### src/rtl/micro_seq_ctrl.sv
// micro_seq_ctrl: branch/wait/halt/interrupt control in front of a 12-bit microprogram sequencer
module micro_seq_ctrl #(
   parameter logic [11:0] VECTOR_IRQ   = 12'h010,
   parameter logic [11:0] VECTOR_ERR   = 12'h020,
   parameter int          STACK_DEPTH  = 4,
   parameter int          WAIT_TIMEOUT = 255
) (
   input  logic        clock,
   input  logic        reset,
   input  logic [1:0]  i_uop,
   input  logic [2:0]  i_ucond,
   input  logic        i_upol,
   input  logic [11:0] i_uoffset,
   input  logic        i_uwait,
   input  logic        i_mem_ready,
   input  logic [6:0]  i_flags,
   input  logic        i_irq,
   input  logic        i_halt_req,
   input  logic [11:0] i_seq_addr,
   output logic [1:0]  o_seq_op,
   output logic [11:0] o_seq_din,
   output logic        o_exec_en,
   output logic        o_irq_ack,
   output logic        o_halted,
   output logic        o_stack_err,
   output logic        o_timeout,
   output logic [2:0]  o_depth
);
   typedef enum logic {S_RUN, S_HALT} state_t;
   localparam logic [2:0] LP_DEPTH = 3'(STACK_DEPTH);
   localparam logic [7:0] LP_TMO   = 8'(WAIT_TIMEOUT - 1);
   state_t      r_state, w_state_nxt;
   logic [11:0] r_last_addr;
   logic [2:0]  r_depth, w_depth_nxt;
   logic [7:0]  r_wcnt, w_wcnt_nxt;
   logic        r_stack_err, r_timeout, w_serr, w_tmo;
   logic [1:0]  w_op;
   logic [11:0] w_din;
   logic        w_exec, w_ack;
   // Slot 0 of the extended flag vector is the "always true" condition.
   logic [7:0]  w_flags_ext;
   logic        w_cond, w_wait, w_stk;
   logic [11:0] w_vec_err, w_vec_irq;
   assign w_flags_ext = {i_flags, 1'b1};
   assign w_cond      = w_flags_ext[i_ucond] ^ i_upol;
   assign w_wait      = i_uwait & ~i_mem_ready;
   assign w_stk       = w_cond & ((i_uop == 2'd2 & r_depth == LP_DEPTH) | (i_uop == 2'd3 & r_depth == 3'd0));
   // Vectors are absolute targets converted to offsets from the sequencer pc (cur+1).
   assign w_vec_err   = VECTOR_ERR - r_last_addr - 12'd1;
   assign w_vec_irq   = VECTOR_IRQ - r_last_addr - 12'd1;
   // Per-cycle decision: halt hold, stack trap, wait hold/timeout, halt entry, irq, normal op.
   always_comb begin
      w_op        = 2'd0;
      w_din       = 12'd0;
      w_exec      = 1'b1;
      w_ack       = 1'b0;
      w_depth_nxt = r_depth;
      w_wcnt_nxt  = 8'd0;
      w_state_nxt = S_RUN;
      w_serr      = 1'b0;
      w_tmo       = 1'b0;
      if (r_state == S_HALT && i_halt_req) begin
         w_op        = 2'd1;
         w_din       = 12'hFFF;
         w_exec      = 1'b0;
         w_state_nxt = S_HALT;
      end else if (w_stk) begin
         w_op   = 2'd1;
         w_din  = w_vec_err;
         w_serr = 1'b1;
      end else if (w_wait) begin
         w_op       = 2'd1;
         w_exec     = 1'b0;
         w_tmo      = r_wcnt == LP_TMO;
         w_din      = w_tmo ? w_vec_err : 12'hFFF;
         w_wcnt_nxt = w_tmo ? 8'd0 : r_wcnt + 8'd1;
      end else if (i_uop == 2'd0 && i_halt_req) begin
         w_op        = 2'd1;
         w_din       = 12'hFFF;
         w_exec      = 1'b0;
         w_state_nxt = S_HALT;
      end else if (i_uop == 2'd0 && i_irq && r_depth < LP_DEPTH) begin
         w_op        = 2'd2;
         w_din       = w_vec_irq;
         w_ack       = 1'b1;
         w_depth_nxt = r_depth + 3'd1;
      end else if (i_uop != 2'd0 && w_cond) begin
         w_op        = i_uop;
         w_din       = i_uop == 2'd3 ? 12'd0 : i_uoffset;
         w_depth_nxt = i_uop == 2'd2 ? r_depth + 3'd1 : i_uop == 2'd3 ? r_depth - 3'd1 : r_depth;
      end
   end
   // State, stack depth, wait counter and sticky error flags.
   always_ff @(posedge clock or posedge reset) begin
      if (reset) begin
         r_state     <= S_RUN;
         r_last_addr <= 12'd0;
         r_depth     <= 3'd0;
         r_wcnt      <= 8'd0;
         r_stack_err <= 1'b0;
         r_timeout   <= 1'b0;
      end else begin
         r_state     <= w_state_nxt;
         r_last_addr <= i_seq_addr;
         r_depth     <= w_depth_nxt;
         r_wcnt      <= w_wcnt_nxt;
         r_stack_err <= r_stack_err | w_serr;
         r_timeout   <= r_timeout | w_tmo;
      end
   end
   assign o_seq_op    = reset ? 2'd0 : w_op;
   assign o_seq_din   = reset ? 12'd0 : w_din;
   assign o_exec_en   = ~reset & w_exec;
   assign o_irq_ack   = ~reset & w_ack;
   assign o_halted    = r_state == S_HALT;
   assign o_stack_err = r_stack_err;
   assign o_timeout   = r_timeout;
   assign o_depth     = r_depth;
endmodule

### config.mk
export PLATFORM = asap7
export DESIGN_NAME = micro_seq_ctrl
export DESIGN_NICKNAME = d
export VERILOG_FILES = /design/src/rtl/micro_seq_ctrl.sv
export SDC_FILE = /design/constraint.sdc
export NUM_CORES = 1
export LEC_CHECK = 0
export ABC_AREA = 0
export BUFFER_PORTS_ARGS = -buffer_cell BUFx2_ASAP7_75t_R
export CAP_MARGIN = 20
export CORE_MARGIN = 0.5
export CORE_UTILIZATION = 35
export CORNER = TC
export DETAILED_ROUTE_END_ITERATION = 7
export PLACE_DENSITY_LB_ADDON = 0.3
export SLEW_MARGIN = 20
export SYNTH_ARGS = -nofsm -noshare
export SYNTH_HDL_FRONTEND = slang
export SYNTH_SLANG_ARGS = --single-unit
### constraint.sdc
# times in ps, capacitances in fF
create_clock -name clock -period 670 [get_ports clock]
set_input_delay 33.5 -clock clock [delete_from_list [all_inputs] [get_ports clock]]
set_output_delay 33.5 -clock clock [all_outputs]
set_load 2 [all_outputs]
==> Yosys cells after proc, flatten, opt, wreduce, memory -nomap -nowiden <==
Index checks and enable logic that the tools add are counted.
{ "op_classes": {"order_cmp": 2, "eq_ne": 4, "add_sub_neg": 7, "mux": 44, "bitwise": 16, "n_reduce_logical": 11} }
{ "op_table": {"columns": ["op", "count"], "rows": [
  ["$mux 12", 9],
  ["$mux 8", 4],
  ["$sub 12x1->12 const B", 2],
  ["$mux 1", 19],
  ["$mux 2", 7],
  ["$mux 3", 4],
  ["$sub 5x12->12 const A", 1],
  ["$sub 6x12->12 const A", 1],
  ["$add 8x1->8 const B", 1],
  ["$eq 8x8->1 const B", 1],
  ["$and 1x1->1", 6],
  ["$not 1->1", 6],
  ["$reduce_and 6->1", 1],
  ["$logic_and 1x1->1", 5],
  ["$eq 2x2->1 const B", 2],
  ["$lt 3x4->1 const B", 1],
  ["$reduce_bool 2->1", 2],
  ["$add 3x1->3 const B", 1],
  ["$bmux 1 s3", 1],
  ["$eq 3x3->1 const B", 1],
  ["$logic_not 3->1", 1],
  ["$lt 3x3->1 const B", 1],
  ["$or 1x1->1", 3],
  ["$reduce_bool 3->1", 1],
  ["3 further kinds", 3]
]} }
{ "word_totals": {"in_bits": 43, "ff_bits": 26} }

==> Longest topological paths before layout <==
Gate-level depths: netlist of run 1.
{ "depth": {"ltp_word": 11, "mapped_depth": 8} }

==> Worst setup path after synthesis of run 1 <==
OpenSTA, ideal clock, no wires.
{ "synth_path": {"path_type": "register -> output", "from": "register r_last_addr[5]", "to": "output o_seq_din[11]", "slack_ps": 329.1, "t_arrival_ps": 307.4, "t_required_ps": 636.5, "n_path_buf": 1, "path_stages_with_launch": 9, "path_cell_list": "DFFASRHQNx1 -> BUFx2 -> AND4x1 -> AND3x1 -> AND2x2 -> XOR2x2 -> AND2x2 -> OR4x1 -> OA211x2"} }
{ "synth_between": {"elab_chain_len": 8, "elab_cells_between_ends": 11, "classes_between": "add/sub: 4; mux: 7"} }
{ "synth_rtl": {"columns": ["element", "line", "source"], "rows": [
  ["from (decl)", "33", "logic [11:0] r_last_addr;"],
  ["from (signal assigned)", "104", "r_last_addr <= i_seq_addr;"],
  ["$sub 5x12->12", "50", "assign w_vec_irq = VECTOR_IRQ - r_last_addr - 12'd1;"],
  ["$sub 12x1->12", "50", null],
  ["$mux 12", "82", "end else if (i_uop == 2'd0 && i_irq && r_depth < LP_DEPTH) begin"],
  ["$mux 12", "77", "end else if (i_uop == 2'd0 && i_halt_req) begin"],
  ["$mux 12", "71", "end else if (w_wait) begin"],
  ["$mux 12 *", "67", "end else if (w_stk) begin"],
  ["$mux 12 *", "62", "if (r_state == S_HALT && i_halt_req) begin"],
  ["$mux 12 *", "112", "assign o_seq_din = reset ? 12'd0 : w_din;"],
  ["to (decl)", "21", "output logic [11:0] o_seq_din,"]
]} }
Every way passes the cells marked *; elsewhere a longest branch is shown, timed or not.

==> Final worst setup path of run 1 <==
Same ends and word-level chain as after synthesis.

==> results of run 1 <==
how the worst max path moves through the flow:
stage,start,endpoint,slack [ps]
3_3_place_gp,i_ucond[1],o_seq_din[9],283
4_1_cts,r_last_addr[5],o_seq_din[11],224
6_report,r_last_addr[5],o_seq_din[11],225
3_5_place_dp,i_ucond[1],o_seq_din[9],281
5_1_grt,r_last_addr[5],o_seq_din[11],209
2_1_floorplan,r_last_addr[5],o_seq_din[11],329
metal layers:
metal	routed length [um]	up-vias	part of all wire [%]
M1	-	936	-
M2	224	1290	37
M3	297	139	49
M4	65	31	11
M5	18	0	3.0
M6	0	0	0
M7	0	-	0
synth_stat cells, drive strengths merged, types with 2 or more instances:
cell type,number
AND2,15
AND3,19
AND4,14
AO21,15
AO221,4
AOI21,4
BUF,10
DFFASRHQN,26
INV,20
NAND2,9
NAND3,2
NOR2,6
OA21,2
OA211,13
OA221,2
OR2,3
OR3,6
OR4,5
OR5,5
XNOR2,10
XOR2,9
cells in the final DEF, fill, tap and decap left out:
| cell type | synthesis | layout |
|---|---|---|
| AND2x2 | 15 | 15 |
| AND3x1 | 13 | 13 |
| AND3x2 | 6 | 6 |
| AND4x1 | 4 | 4 |
| AND4x2 | 10 | 10 |
| AO211x2 | 1 | 1 |
| AO21x1 | 14 | 14 |
| AO21x2 | 1 | 1 |
| AO221x1 | 4 | 4 |
| AO22x1 | 1 | 1 |
| AO33x2 | 1 | 1 |
| AOI211x1 | 1 | 1 |
| AOI21x1 | 4 | 4 |
| AOI22x1 | 1 | 1 |
| BUFx2 | 4 | 92 |
| BUFx3 | 4 | 1 |
| BUFx8 | 0 | 1 |
| DFFASRHQNx1 | 26 | 26 |
| INVx1 | 20 | 20 |
| NAND2x1 | 9 | 9 |
| NAND3x1 | 2 | 2 |
| NOR2x1 | 6 | 6 |
| OA211x2 | 13 | 13 |
| OA21x2 | 2 | 2 |
| OA221x2 | 2 | 2 |
| OAI21x1 | 1 | 1 |
| OR2x2 | 3 | 3 |
| OR3x1 | 6 | 6 |
| OR4x1 | 5 | 5 |
| OR5x1 | 5 | 5 |
| TIEHIx1 | 1 | 26 |
| XNOR2x2 | 10 | 10 |
| XOR2x2 | 9 | 9 |
report_power, final:
group          internal (W)  switching, W
Combinational     0.0000356     0.0000276
Sequential        0.0000409    0.00000680
Clock            0.00000966     0.0000132
area by class of cell:
cell class / count / area (um2)
tie: 26 / 1.14
sequential: 26 / 9.86
fill: 448 / 42.4
inverter: 20 / 0.875
clock buffer: 4 / 0.394
tap: 66 / 1.92
multi-input combinational: 149 / 16.7
timing repair buffer: 90 / 6.58
registers in the layout, summed over array words and instances, names as in the netlist:
| register | cells |
|---|---|
| o_stack_err | 1 |
| r_wcnt | 8 |
| o_timeout | 1 |
| o_halted | 1 |
| r_last_addr | 12 |
| o_depth | 3 |
per-stage QoR:
step / utilization [%] / total power, W / hold slack (ps)
2_1_floorplan: - / 0.0000948 / 23.1
3_3_place_gp: 44.1 / 0.000110 / 39.0
5_1_grt: 46.9 / 0.000139 / 1.18
3_5_place_dp: 44.1 / 0.000110 / 39.0
4_1_cts: 46.9 / 0.000135 / 0.367
6_report: 46.9 / 0.000134 / 2.34
critical path, delay by kind of cell (launching register included):
family	cells	cell delay, ps
and+or+nand+nor	5	180
DFF	1	96
xor gates and xnor gates	1	26
buffers and inverters	1	23
AOI/OAI and AO/OA	1	36
repair_timing:
item                      in CTS  in global routing
hold endpoints to repair      13                  0
hold buffers                  25                  0
setup buffers                  0                  0
logic make-up (layout without fill, tap and decap cells):
logic type	after synthesis	count (layout)	share of synthesized area, %
buffers and inverters	30	114	6.36
AOI/OAI and AO/OA	46	46	19.4
other	1	26	0.154
xor gates and xnor gates	19	19	10.7
and+or+nand+nor	84	84	28.7
DFF	26	26	34.7
==> metrics.yaml, run 1 <==
clocking:
  cts_max_level: 1
  cts_root_buf: "BUFx2"
  numCtsBuffers: 3
  clock_latency_ps: 51
  clk_pin_slew_worst_paths_ps: 44
  post_cts_resize_count: 0
  cts_buffer_depth: 2
  clock_sinks: 26
  cts_tree: "done"
floorplanning:
  rows: 33
  coreArea_um2: 79.9
  pin_count: 65
  start_util_pct: 35.6
  dieArea_um2: 100
  fp.dieW_um: 10.0
  die_h_um: 10.0
layout:
  instances_no_fill: 381
  areaGrowthSynthToFinish_pct: 31.9
  final_area_um2: 37.5
  drive_above_1_share_pct: 53.0
  fin_nets: 359
  diodes: 0
timing:
  fmax_mhz: 2250
  worst_slew_pin_slew_ps: 103
  finalHoldViolCount: 0
  finClkSkew_ps: 6.85
  rsz0062_at_grt: "false"
  period_share_pct: 66.5
  slew_violations: 0
  setup_ws_ps: 225
  finalSetupTns_ps: 0
  relSlewSlack_pct: 67.7
  setup_viol: 0
  fin_crit_ps: 445
logic_synthesis:
  ys_seq_elements: 26
  synth-warning-count: 1
  syn_area_per_cell_um2: 0.138
  synth_cell_types: 33
  synth_top_area_cell: "DFFASRHQNx1"
  ys_seq_area_share_pct: 34.7
  synthCells: 206
  yosys-top-cells-area: "DFFASRHQNx1 (35%), XNOR2x2 (5.6%), OA211x2 (5.3%)"
  ys_async_sr_fraction_pct: 100
  syn_area_um2: 28.4
  yosysTopAreaCellShare_pct: 34.7
  ys.flop_type: "DFFASRHQNx1"
place:
  portBuffers: 64
  gp_congestion: 0.546
  dp_cells: 352
  post_dp_cell_area_um2: 35.3
  pre_cts_slack_ps: 281
  place_hpwl_um: 469
critical_path:
  worstRegToRegCells: 5
  r2r_start: "o_depth[2]"
  crit_path_end_kind: "primary output"
  worstSetupPathType: "register to primary output"
  rrSetupSlack_ps: 361
  crit_fanout: 8
  start_kind: "register"
  max_stage_delay_ps: 96
  r2r-end: "r_wcnt[6]"
  critPathSlowestCell: "DFFASRHQNx1"
  worst_ep_arrival_time_ps: 412
  crit_chain: "AND4x1, AND3x1, AND2x2, XOR2x2, AND2x2, OR4x1, OA211x2, BUFx2"
  path_common_cell: "AND2x2"
  cp.required_ps: 637
outcome:
  status: "completed"
drt:
  drt_iter0_markers: 40
  vias_per_cell: 6.29
  drtAntennaViolNets: 0
  vias: 2396
  wl_per_cell_um: 1.59
  drt-pass1-iter-count: 3
  wirelength_um: 606
  drc: 0
grt:
  use_m3_pct: 15.2
  grt-busiest-layer: "M2"
  use_m2_pct: 17.2
  grt_pass1_vias: 2196
  grt_max_degree: 30
  grt_first_pass_wirelength_um: 974
  grt.m4_usage_pct: 1.96
  grtUsageTotal_pct: 7.49
  overflow: 0
power:
  p_leak_nw: 26.3
  vdd_drop_max_v: 0.000916
  power_density_nw_per_um2: 3570
flow_run:
  cap_violations: 0
hold_path:
  min_path_type: "input pin to async pin"
No activity file was read; power rests on OpenSTA's default activity.
==> run 2: changes to the inputs <==
- clock period: 670 -> 440 ps (I/O delays scaled with it)
==> run 2 against run 1 <==
Against the previous run: sequential share of layout area down 0.59 points; critical path depth unchanged; clock skew down 0.46 ps; worst setup slack worse by 210 ps; first-iteration DRC count up 48%; hold slack better by 4.5 ps; global-route usage up 0.12 points.
==> metrics.yaml, run 2 (same netlist as run 1, synthesis figures left out) <==
outcome:
  status: "completed"
floorplanning:
  die_h_um: 10.0
  start_util_pct: 35.6
  dieArea_um2: 100
  fp.dieW_um: 10.0
  coreArea_um2: 79.9
  rows: 33
  pin_count: 65
layout:
  multi_input_comb_area_um2: 16.7
  final_common_cell: "BUFx2"
  layout_common_cells: "BUFx2 (104), DFFASRHQNx1 (26), TIEHIx1 (26)"
  final_area_um2: 38.3
  diodes: 0
  largest_reg_flops: 12
  regArea_um2: 9.86
  drive_above_1_share_pct: 54.9
  regMostFlops: "r_last_addr"
  nFillCells: 465
  fin_nets: 372
  fin_util_pct: 48.0
  areaGrowthSynthToFinish_pct: 34.9
power:
  switching_share_pct: 36.9
  power_frac_clock_pct: 14.4
  power_density_nw_per_um2: 5220
  p_seq_share_pct: 36.1
  p_leak_nw: 27.1
  vdd_drop_max_v: 0.00150
  comb_power_share_pct: 49.5
  p_sw_w: 0.0000739
  internal_power_w: 0.000126
drt:
  drt-pass1-iter-count: 3
  wl_per_cell_um: 1.54
  vias: 2462
  vias_per_cell: 6.25
  drt_iter0_markers: 59
  wirelength_um: 606
  drtAntennaViolNets: 0
  drc: 0
place:
  gp_congestion: 0.536
  portBuffers: 64
  post_dp_cell_area_um2: 35.3
  place_hpwl_um: 464
grt:
  grt_first_pass_wirelength_um: 985
  grtUsageTotal_pct: 7.61
  grt_pass1_vias: 2236
  overflow: 0
  grt_max_degree: 25
critical_path:
  worstSetupPathType: "register to primary output"
  path_common_cell: "AND2x2"
  critPathBufInv: 1
  start_kind: "register"
  cp.required_ps: 418
  crit_chain: "AND4x1, AND3x1, AND2x2, XOR2x2, AND2x2, OR4x1, OA211x2, BUFx2"
  crit_fanout: 6
  worst_ep_arrival_time_ps: 400
  cp_top_family: "simple AND/OR/NAND/NOR gates"
  crit_path_end_kind: "primary output"
  critPathSlowestCell: "DFFASRHQNx1"
  max_stage_delay_ps: 86
timing:
  fmax_mhz: 2370
  finalHoldViolCount: 0
  rsz0062_at_grt: "false"
  finalSetupTns_ps: 0
  fin_crit_ps: 422
  worst_slew_pin_slew_ps: 177
  period_share_pct: 96.0
  relSlewSlack_pct: 44.8
  setup_viol: 0
  finClkSkew_ps: 6.39
  slew_violations: 0
  whs_ps: 6.89
clocking:
  cts_buffer_depth: 2
  postCtsSetupBuffers: 0
  clock_sinks: 26
  clk_pin_slew_worst_paths_ps: 45
  cts_root_buf: "BUFx2"
  clock_latency_ps: 51
  cts_max_level: 1
  numCtsBuffers: 3
  cts_tree: "done"
flow_run:
  cap_violations: 0
hold_path:
  min_path_type: "input pin to register"
[run 2: layout make-up]
type	count	area share, %
Tap cell	66	5.02
Sequential cell	26	25.7
Clock inverter	1	0.190
Clock buffer	3	0.571
Tie cell	26	2.97
Timing Repair Buffer	103	19.7
Multi-Input combinational cell	149	43.6
Inverter	20	2.28
[run 2: metal layers]
| metal | wire [um] | GRT usage (%) | vias up |
|---|---|---|---|
| M1 | - | - | 962 |
| M2 | 239 | 18.4 | 1336 |
| M3 | 296 | 15.2 | 133 |
| M4 | 53 | 1.64 | 31 |
| M5 | 17 | 1.70 | 0 |
| M6 | 0 | 0 | 0 |
| M7 | 0 | 0 | - |
[run 2: worst min-delay path: cells and delay by family]
| kind | cells | cell delay, ps |
|---|---|---|
| compound gates | 1 | 20 |
| buf+inv | 2 | 39 |
[run 2: metrics by stage]
step	instances	power (W)	worst slack (ps)
final	394	0.000200	17.8
after global placement	353	0.000167	74.8
after global routing	394	0.000208	1.94
after CTS	394	0.000201	15.2
after detailed placement	353	0.000168	72.2
after floorplan	231	0.000144	111
[run 2: timing repair]
action | 4_1_cts | 5_1_grt
endpoints found under the hold margin | 13 | 0
hold buffers | 37 | 0
gates resized for setup | 0 | 0
setup endpoints to repair | 0 | 0
[run 2: worst paths after layout]
kind / start / depth (start not counted) / slack [ps] / endpoint
max: r_last_addr[6] / 8 / 18 / o_seq_din[11]
min: i_halt_req / 3 / 7 / o_halted
max reg2reg: o_depth[2] / 5 / 130 / r_wcnt[2]
min reg2reg: o_timeout / 1 / 53 / o_timeout
max in group asynchronous: reset / 3 / 320 / r_last_addr[7]
min in group asynchronous: reset / 2 / 9 / o_depth[0]
[run 2: power by group through the flow]
stage | combinational [W] | clock [W] | sequential, W
after floorplan | 0.0000720 | 0 | 0.0000724
after global placement | 0.0000932 | 0 | 0.0000742
after detailed placement | 0.0000935 | 0 | 0.0000743
after CTS | 0.0000992 | 0.0000297 | 0.0000722
after global routing | 0.000103 | 0.0000316 | 0.0000731
final | 0.0000989 | 0.0000289 | 0.0000722
==> run 3: changes to the inputs <==
- PLACE_DENSITY: default -> 0.63
- PLACE_DENSITY_LB_ADDON: 0.3 -> default
- clock period: 440 -> 360 ps (I/O delays scaled with it)
==> run 3 against run 2 <==
Against the previous run: the flow now finishes with violations (setup timing); sequential power rose by 18%; clock power is 24% higher; global-route usage grew 0.25 points; hold slack got worse by 4.9 ps; non-clock buffer count rose by 19; critical path depth shrank 2; wire length increased by 5.3%; utilization up 3.0 points; critical path type unchanged; critical endpoint is now o_seq_din[6]; largest power group unchanged.
==> metrics.yaml, run 3 (same netlist as run 1, synthesis figures left out) <==
layout:
  drive_above_1_share_pct: 59.1
  nFillCells: 442
  fin_util_pct: 51.0
  largest_reg_flops: 12
  multi_input_comb_area_um2: 17.0
  regMostFlops: "r_last_addr"
  final_common_cell: "BUFx2"
  final_area_um2: 40.7
  diodes: 0
  areaGrowthSynthToFinish_pct: 43.4
  layout_common_cells: "BUFx2 (94), DFFASRHQNx1 (26), TIEHIx1 (26), BUFx3 (26), INVx1 (20)"
  regArea_um2: 9.86
  fin_nets: 391
  instances_no_fill: 413
clocking:
  cts_tree: "done"
  cts_root_buf: "BUFx2"
  cts_buffer_depth: 2
  cts_max_level: 1
  clk_pin_slew_worst_paths_ps: 50
  clock_sinks: 26
  numCtsBuffers: 3
  clock_latency_ps: 54
critical_path:
  crit_fanout: 7
  crit_path_end_kind: "primary output"
  max_stage_delay_ps: 72
  start_kind: "register"
  worstSetupPathType: "register to primary output"
  critPathSlowestCell: "DFFASRHQNx1"
  crit_chain: "OR5x1, OR4x1, OR3x2, AO21x2, OA221x2, BUFx3"
  worst_ep_arrival_time_ps: 359
  cp.required_ps: 342
grt:
  grt_max_degree: 18
  overflow: 0
  grt_pass1_vias: 2243
  grt_first_pass_wirelength_mm: 1.02
  grtUsageTotal_pct: 7.87
timing:
  period_share_pct: 105
  relSlewSlack_pct: 60.1
  rsz0062_at_grt: "true"
  whs_ps: 1.95
  setup_viol: 11
  slew_violations: 0
  worst_slew_pin_slew_ps: 128
  finClkSkew_ps: 3.31
  fin_crit_ps: 377
  setup_ws_ps: -17.1
  fmax_mhz: 2650
  finalHoldViolCount: 0
floorplanning:
  start_util_pct: 35.6
  dieArea_um2: 100
  fp.dieW_um: 10.0
  rows: 33
  coreArea_um2: 79.9
  die_h_um: 10.0
  pin_count: 65
drt:
  drt-pass1-iter-count: 5
  drtAntennaViolNets: 0
  wl_m2_um: 246
  vias: 2508
  wl_m4_um: 58
  vias_per_cell: 6.07
  drc: 0
  drt_iter0_markers: 42
  wl_per_cell_um: 1.54
  m3WireLength_um: 313
  wirelength_um: 638
power:
  vdd_drop_max_v: 0.00169
  switching_share_pct: 36.2
  power_frac_clock_pct: 13.8
  power_w: 0.000259
  power_density_nw_per_um2: 6370
  comb_power_share_pct: 53.3
  p_leak_nw: 31.4
  p_seq_share_pct: 32.8
  p_sw_w: 0.0000940
  internal_power_w: 0.000165
hold_path:
  min_path_type: "input pin to register"
outcome:
  violations: "setup timing"
  status: "finished, violations left"
place:
  gp_congestion: 0.510
  place_hpwl_um: 471
  portBuffers: 64
  post_dp_cell_area_um2: 36.1
  dp_cells: 362
flow_run:
  cap_violations: 0
==> run 3: final cells by class <==
class                      count  share of cell area [%]
multi-input combinational    149                    41.8
timing repair buffer         122                    23.7
inverter                      20                    2.15
sequential                    26                    24.2
tap                           66                    4.72
clock buffer                   3                   0.537
clock inverter                 1                   0.179
tie                           26                    2.79
==> run 3: worst paths after layout <==
kind,start,end,slack (ps),depth (start not counted)
worst max-delay path,r_wcnt[6],o_seq_din[6],-17,6
worst min-delay path,i_mem_ready,o_halted,2,3
worst max register to register,r_wcnt[0],r_wcnt[7],64,7
worst min register to register,o_timeout,o_timeout,55,1
max in group asynchronous,reset,r_last_addr[11],260,4
min in group asynchronous,reset,r_wcnt[3],5,3
==> run 3: repair_timing <==
item | in CTS | in global routing
hold endpoints to repair | 19 | 0
gates resized for setup | 18 | 5
setup buffers | 7 | 1
pin swaps | 7 | 3
endpoints found under the setup margin | 14 | 13
hold buffers | 39 | 0
==> run 3: power by group through the flow <==
stage / clock, W / sequential [W] / combinational (W)
finish: 0.0000359 / 0.0000851 / 0.000138
global route: 0.0000390 / 0.0000862 / 0.000145
CTS: 0.0000373 / 0.0000852 / 0.000137
detailed placement: 0 / 0.0000893 / 0.000118
global placement: 0 / 0.0000892 / 0.000118
floorplan: 0 / 0.0000885 / 0.0000880
==> run 3: per-stage QoR <==
step,setup WS [ps],setup TNS [ps]
floorplan,34.6,0
global placement,26.0,0
detailed placement,22.9,0
CTS,-16.4,-123
global route,-26.7,-251
finish,-17.1,-138
==> run 3: layer usage <==
layer | vias to the layer above | global-route usage, % | part of all wire (%)
M3 | 145 | 16.6 | 49
M1 | 999 | - | -
M4 | 31 | 1.55 | 9.1
M2 | 1333 | 18.1 | 39
M6 | 0 | 0 | 0
M5 | 0 | 1.74 | 3.0
M7 | - | 0 | 0
==> run 3: worst max-delay path, delay by kind of cell, from the launching register on <==
family | cells | cell delay, ps
flops | 1 | 72
buf+inv | 1 | 20
compound gates | 2 | 79
simple gates | 3 | 133
